$ cat src/rtl/mem_addr_sequencer.sv
// Multicycle memory address sequencer: steps instruction fetch, data access and
// exception entry through fixed-latency memory waits and drives the datapath strobes.
module mem_addr_sequencer #(
    parameter int MEM_LAT = 2
) (
    input  logic       clk,
    input  logic       reset,
    input  logic       fetch_req,
    input  logic       data_req,
    input  logic       data_sel,
    input  logic       data_we,
    input  logic       exc_opcode,
    input  logic       exc_overflow,
    input  logic       exc_div0,
    output logic [2:0] IorD,
    output logic       MemWR,
    output logic       IRWrite,
    output logic       EPCWrite,
    output logic       PCWrite,
    output logic       ExcLoad,
    output logic       busy,
    output logic       fetch_done,
    output logic       data_done,
    output logic       exc_done
);

    typedef enum logic [2:0] {
        IDLE,
        FETCH_WAIT,
        DATA_WAIT,
        EXC_SAVE,
        EXC_READ,
        EXC_LOAD
    } state_t;

    typedef struct packed {
        logic sel;
        logic we;
    } dacc_t;

    localparam logic [3:0] LAST = 4'(MEM_LAT - 1);

    state_t     state, state_nxt;
    logic [3:0] cnt, cnt_nxt;
    logic [2:0] pend, pend_nxt;
    logic [1:0] cause, cause_nxt;
    dacc_t      dacc, dacc_nxt;

    logic [2:0] exc_in;
    logic [2:0] exc_any;
    logic [1:0] cause_sel;
    logic [2:0] svc_mask;
    logic       last;

    // bit 0 = opcode, bit 1 = overflow, bit 2 = div0 (matches cause code order)
    assign exc_in  = {exc_div0, exc_overflow, exc_opcode};
    assign exc_any = pend | exc_in;
    assign last    = (cnt == LAST);

    always_comb begin
        cause_sel = 2'd3;
        svc_mask  = 3'b100;
        if (exc_any[0]) begin
            cause_sel = 2'd1;
            svc_mask  = 3'b001;
        end else if (exc_any[1]) begin
            cause_sel = 2'd2;
            svc_mask  = 3'b010;
        end
    end

    always_ff @(posedge clk or negedge reset) begin
        if (!reset) begin
            state <= IDLE;
            cnt   <= '0;
            pend  <= '0;
            cause <= '0;
            dacc  <= '0;
        end else begin
            state <= state_nxt;
            cnt   <= cnt_nxt;
            pend  <= pend_nxt;
            cause <= cause_nxt;
            dacc  <= dacc_nxt;
        end
    end

    always_comb begin
        state_nxt = state;
        cnt_nxt   = '0;
        pend_nxt  = pend | exc_in;
        cause_nxt = cause;
        dacc_nxt  = dacc;
        case (state)
            IDLE: begin
                if (|exc_any) begin
                    // The cause being serviced is dropped; other same-cycle pulses stay pending.
                    state_nxt = EXC_SAVE;
                    cause_nxt = cause_sel;
                    pend_nxt  = exc_in & ~svc_mask;
                end else if (data_req) begin
                    state_nxt = DATA_WAIT;
                    dacc_nxt  = '{sel: data_sel, we: data_we};
                end else if (fetch_req) begin
                    state_nxt = FETCH_WAIT;
                end
            end
            FETCH_WAIT, DATA_WAIT: begin
                if (last) state_nxt = IDLE;
                else      cnt_nxt   = cnt + 4'd1;
            end
            EXC_SAVE: state_nxt = EXC_READ;
            EXC_READ: begin
                if (last) state_nxt = EXC_LOAD;
                else      cnt_nxt   = cnt + 4'd1;
            end
            EXC_LOAD: state_nxt = IDLE;
            default:  state_nxt = IDLE;
        endcase
    end

    always_comb begin
        IorD       = 3'b000;
        MemWR      = 1'b0;
        IRWrite    = 1'b0;
        EPCWrite   = 1'b0;
        PCWrite    = 1'b0;
        ExcLoad    = 1'b0;
        busy       = (state != IDLE);
        fetch_done = 1'b0;
        data_done  = 1'b0;
        exc_done   = 1'b0;
        case (state)
            FETCH_WAIT: begin
                IRWrite    = last;
                fetch_done = last;
            end
            DATA_WAIT: begin
                IorD      = {2'b10, dacc.sel};
                MemWR     = dacc.we;
                data_done = last;
            end
            EXC_SAVE: EPCWrite = 1'b1;
            EXC_READ: IorD = {1'b0, cause};
            EXC_LOAD: begin
                PCWrite  = 1'b1;
                ExcLoad  = 1'b1;
                exc_done = 1'b1;
            end
            default: ;
        endcase
    end

endmodule

$ cat config.mk
export PLATFORM = asap7
export DESIGN_NAME = mem_addr_sequencer
export DESIGN_NICKNAME = d
export VERILOG_FILES = /design/src/rtl/mem_addr_sequencer.sv
export SDC_FILE = /design/constraint.sdc
export NUM_CORES = 1
export LEC_CHECK = 0
export BUFFER_PORTS_ARGS = -buffer_cell BUFx2_ASAP7_75t_R
export CORE_UTILIZATION = 40
export CORNER = TC
export CTS_CLUSTER_SIZE = 20
export DETAILED_ROUTE_END_ITERATION = 6
export HOLD_SLACK_MARGIN = 2.0
export PLACE_DENSITY = 0.65
export SLEW_MARGIN = 20
export SYNTH_ARGS = -nofsm -noshare
export SYNTH_HDL_FRONTEND = slang
export SYNTH_SLANG_ARGS = --single-unit
$ cat constraint.sdc
# times in ps, capacitances in fF
create_clock -name clk -period 310 [get_ports clk]
set_input_delay 15.5 -clock clk [delete_from_list [all_inputs] [get_ports clk]]
set_output_delay 15.5 -clock clk [all_outputs]
set_load 3 [all_outputs]
# Word level (Yosys, flattened, before mapping)
# Index checks and enable logic that the tools add are counted.
word_totals:
  reg_bits: 14
  out_inout_bits: 12
  word_cells: 48
op_classes:
  n_addsub: 1
  n_eq_ne: 9
  mux: 20
  bitwise: 4
  n_reduce_logical: 8
ops:
  columns: ["operator", "n"]
  rows:
  - ["$mux W3", 9]
  - ["$pmux W3 S4", 1]
  - ["$mux W4", 2]
  - ["$eq A3 B2 Y1 const B", 2]
  - ["$eq A3 B3 Y1 const B", 2]
  - ["$mux W1", 6]
  - ["$pmux W3 S2", 1]
  - ["$reduce_and A3 Y1", 2]
  - ["$reduce_or A3 Y1", 2]
  - ["$add A4 B1 Y4 const B", 1]
  - ["$eq A4 B1 Y1 const B", 1]
  - ["$ne A2 B2 Y1 const B", 2]
  - ["$ne A4 B4 Y1 const B", 1]
  - ["$and A3 B3 Y3", 1]
  - ["$eq A3 B1 Y1 const B", 1]
  - ["$logic_not A3 Y1", 1]
  - ["$not A3 Y3", 1]
  - ["$or A3 B3 Y3", 1]
  - ["$reduce_bool A3 Y1", 1]
  - ["$mux W2", 1]
  - ["$reduce_and A2 Y1", 1]
  - ["$reduce_or A2 Y1", 1]
  - ["$not A1 Y1", 1]

# Logic depth before layout (Yosys ltp)
depth:
  depth_word: 7
  mapped_depth: 7
  depth_no_buf: 5

# Least setup slack after synthesis
# No wires, ideal clock.
synth_path:
  path_type: "register -> register"
  start: "register state[0]"
  end: "register dacc[0] (netlist bit)"
  setup_ps: 18.8
  arrival_time_ps: 217.7
  required_time_ps: 291.2
  slack_ps: 73.5
  path_stages_with_launch: 8
  path_buffers: 2
  path_cell_list: "DFFASRHQNx1 > BUFx6f > AND3x4 > BUFx12f > INVx5 > OR4x1 > NAND2x1 > OA21x2"
synth_via:
  elab_chain_cells: 2
synth_rtl:
  columns: ["element", "line", "rtl"]
  rows:
  - ["start: declaration", "43", "state_t state, state_nxt;"]
  - ["start signal: assignment", "80", "state <= state_nxt;"]
  - ["$logic_not A3 Y1", "94", "case (state)"]
  - ["$reduce_and A3 Y1 (no line)", null, null]
  - ["end signal: assignment", "84", "dacc <= dacc_nxt;"]
  - ["end: declaration", "47", "dacc_t dacc, dacc_nxt;"]
# No other way between the ends.
# A chain may end at the register's enable or synchronous reset.

# Worst setup path in the final report
layout_path:
  start: "register state[1]"
  end: "output MemWR"
layout_via:
  elab_chain_cells: 2
layout_rtl:
  columns: ["element", "line", "rtl"]
  rows:
  - ["$eq A3 B2 Y1", "133", "case (state)"]
  - ["$mux W1", "133", null]
  - ["end: declaration", "16", "output logic MemWR,"]
# No other way between the ends.

==> flow_summary.toml <==
[drt]
drtIter0Drc = 34
dr_wl_m3_um = 101
via_count = 858
antenna_left = 0
wl_m2_um = 84
first_pass_iters = 2
vias_per_cell = 5.20
routed_wirelength_um = 215
route.m4.wl_um = 21
drcViolationCount = 0
wl_per_cell_um = 1.30

[timing]
finalWorstSetupSlack_ps = 28.3
worst_pin_slew_ps = 85.6
timing.setup.tns_ps = 0
period_minus_slack_ps = 282
rsz0062_at_grt = "false"
fin_crit_sh = 0.909
maxSlewViolCount = 0
max_freq_mhz = 3550
relSlewSlack = 0.732
hold_viol = 0
finalSetupViolCount = 0
skew_ps = 3.36

[die]
rows = 20
io-pin-count = 21
die_x_um = 7.61
start_util = 0.419
coreArea_um2 = 30.0
dieArea_um2 = 57.9
fp.dieH_um = 7.61

[final_layout]
layout.cells.non_filler = 165
multiInputGateArea_um2 = 5.50
finalNetCount = 136
drive_above_1_share = 0.320
n_fill_cell = 191
n_antenna_cell = 0
design_area_um2 = 15.4
area_delta_synth_final_pct = 22.1
seq_area_um2 = 5.31

[cts]
cts_tree = "built"
clock_path_buffers = 2
insertion_delay_ps = 42
htreeDepth = 1
cts_buffers = 3
clk_pin_slew_ps = 25
cts-root-buf = "BUFx2"
cts_resized = 0
clock_sinks = 14

[run]
cap_violations = 0

[power]
p_sw_uw = 132
switching_share = 0.455
p_seq_frac = 0.363
powerDensity_mw_per_mm2 = 18800
clkPwrFrac = 0.091
internal_power_uw = 158
peakVddDrop_uv = 7810
p_comb_frac = 0.546
p_leak_uw = 0.0102

[placement]
dpl.cell_count = 157
placed_area_um2 = 14.8
dpl.hpwl_um = 175
port_buffers = 20
gp_congestion = 0.471
place_ws_ps = 46.7

[critical_path]
path_max_fanout = 10
crit_path_start_kind = "flop"
path_class = "flop to output pin"
arrival_ps = 266
end_kind = "output pin"
required_ps = 295

[global_routing]
grt_pass1_vias = 912
grt_overflow = 0
grt_use_total = 0.0502
grt_pass1_wl_um = 379
grt_max_degree = 15

[min_path]
min_path_type = "input port to asynchronous set/reset pin"

[synthesis]
synthCells = 92
synth_area_um2 = 12.6
synth_top_area_frac = 0.421
synth_top_area_cell = "DFFASRHQNx1"
ys_warn_count = 1
syn_avg_cell_area_um2 = 0.137
yosysUniqueCellTypes = 26
ys_seq_area_frac = 0.421
ys_seq_elements = 14
synth_area_leaders = "DFFASRHQNx1 42%, OAI21x1 5.6%, INVx1 5.2%"

[run_status]
run_status = "complete, no violations"
## per-stage QoR
| step | util | power, uW | hold slack (ps) |
|---|---|---|---|
| CTS | 0.512 | 292 | 4.47 |
| floorplan | - | 262 | -5.66 |
| finish | 0.512 | 290 | 3.83 |
| global route | 0.512 | 303 | 4.53 |
| global placement | 0.493 | 263 | 24.7 |
| detailed placement | 0.493 | 266 | 24.7 |
## path summary, 6_finish.rpt
check | slack (ps) | cells after the start | endpoint | startpoint
max | 28 | 4 | MemWR | state[1]
min | 4 | 3 | dacc[1] | reset
max reg2reg | 48 | 5 | dacc[0] | state[1]
min reg2reg | 59 | 1 | cause[0] | cause[0]
max in group asynchronous | 285 | 3 | pend[1] | reset
min in group clk | 5 | 3 | cause[0] | exc_overflow
## registers in the layout (all words and copies together) (netlist names)
name   flops
cause      2
cnt        4
dacc       2
pend       3
state      3
## power groups by stage
stage / Combinational [uW] / Clock (uW) / Sequential, uW
2_1_floorplan: 169 / 0 / 92.5
3_3_place_gp: 157 / 0 / 106
3_5_place_dp: 158 / 0 / 108
4_1_cts: 160 / 26.8 / 106
5_1_grt: 167 / 28.5 / 108
6_report: 158 / 26.4 / 105
## timing repair
item	CTS	global route
hold buffers	5	0
setup buffers	0	0
endpoints found under the hold margin	17	0
endpoints found under the setup margin	0	0
## cell usage after synthesis (all sizes together)
| cell type | n |
|---|---|
| AND2 | 3 |
| NAND2 | 4 |
| OAI21 | 6 |
| OA21 | 2 |
| AOI21 | 2 |
| XOR2 | 1 |
| AND4 | 4 |
| AO22 | 1 |
| XNOR2 | 2 |
| INV | 16 |
| OR2 | 1 |
| OR3 | 5 |
| AND5 | 1 |
| DFFASRHQN | 14 |
| BUF | 8 |
| AOI22 | 1 |
| OR4 | 3 |
| TIEHI | 1 |
| AO21 | 4 |
| OA211 | 1 |
| NOR2 | 5 |
| AND3 | 7 |
## kinds of logic after synthesis
kind of cell           after synthesis  share of synthesized area
AND/OR/NAND/NOR                     33                      0.249
XOR/XNOR                             3                     0.0382
flip-flops                          14                      0.421
buffers and inverters               24                      0.139
other                                1                    0.00347
AO/OA/AOI/OAI                       17                      0.149
## critical path, stage by stage (launching register included)
cell and delay (ps):
DFFASRHQNx1 95, INVx1 39, AND3x1 41, AND2x2 25, BUFx2 22
## layer usage
metal / GRT usage / part of all wire / vias to the layer above
M6: 0 / 0 / 0
M1: - / - / 352
M3: 0.0961 / 0.47 / 41
M4: 0.0219 / 0.098 / 10
M2: 0.107 / 0.39 / 455
M5: 0.0238 / 0.037 / 0
M7: 0 / 0 / -
## cell usage in the layout (no fill, tap or decap), drive strengths merged, types with 2 or more instances in the layout
cell type | synthesis | final
AND2 | 3 | 3
NOR2 | 5 | 5
OA21 | 2 | 2
AND3 | 7 | 7
BUF | 8 | 28
OR3 | 5 | 5
AO21 | 4 | 4
DFFASRHQN | 14 | 14
AOI21 | 2 | 2
INV | 16 | 16
XNOR2 | 2 | 2
NAND2 | 4 | 4
TIEHI | 1 | 14
OAI21 | 6 | 6
AND4 | 4 | 4
OR4 | 3 | 3
## layout make-up
cell class                      instances  share of cell area
Multi-Input combinational cell         53               0.357
Sequential cell                        14               0.345
Timing Repair Buffer                   25               0.118
Tap cell                               40              0.0758
Inverter                               16              0.0493
Tie cell                               14              0.0398
Clock buffer                            3              0.0142
No activity file was read; power rests on OpenSTA's default activity.
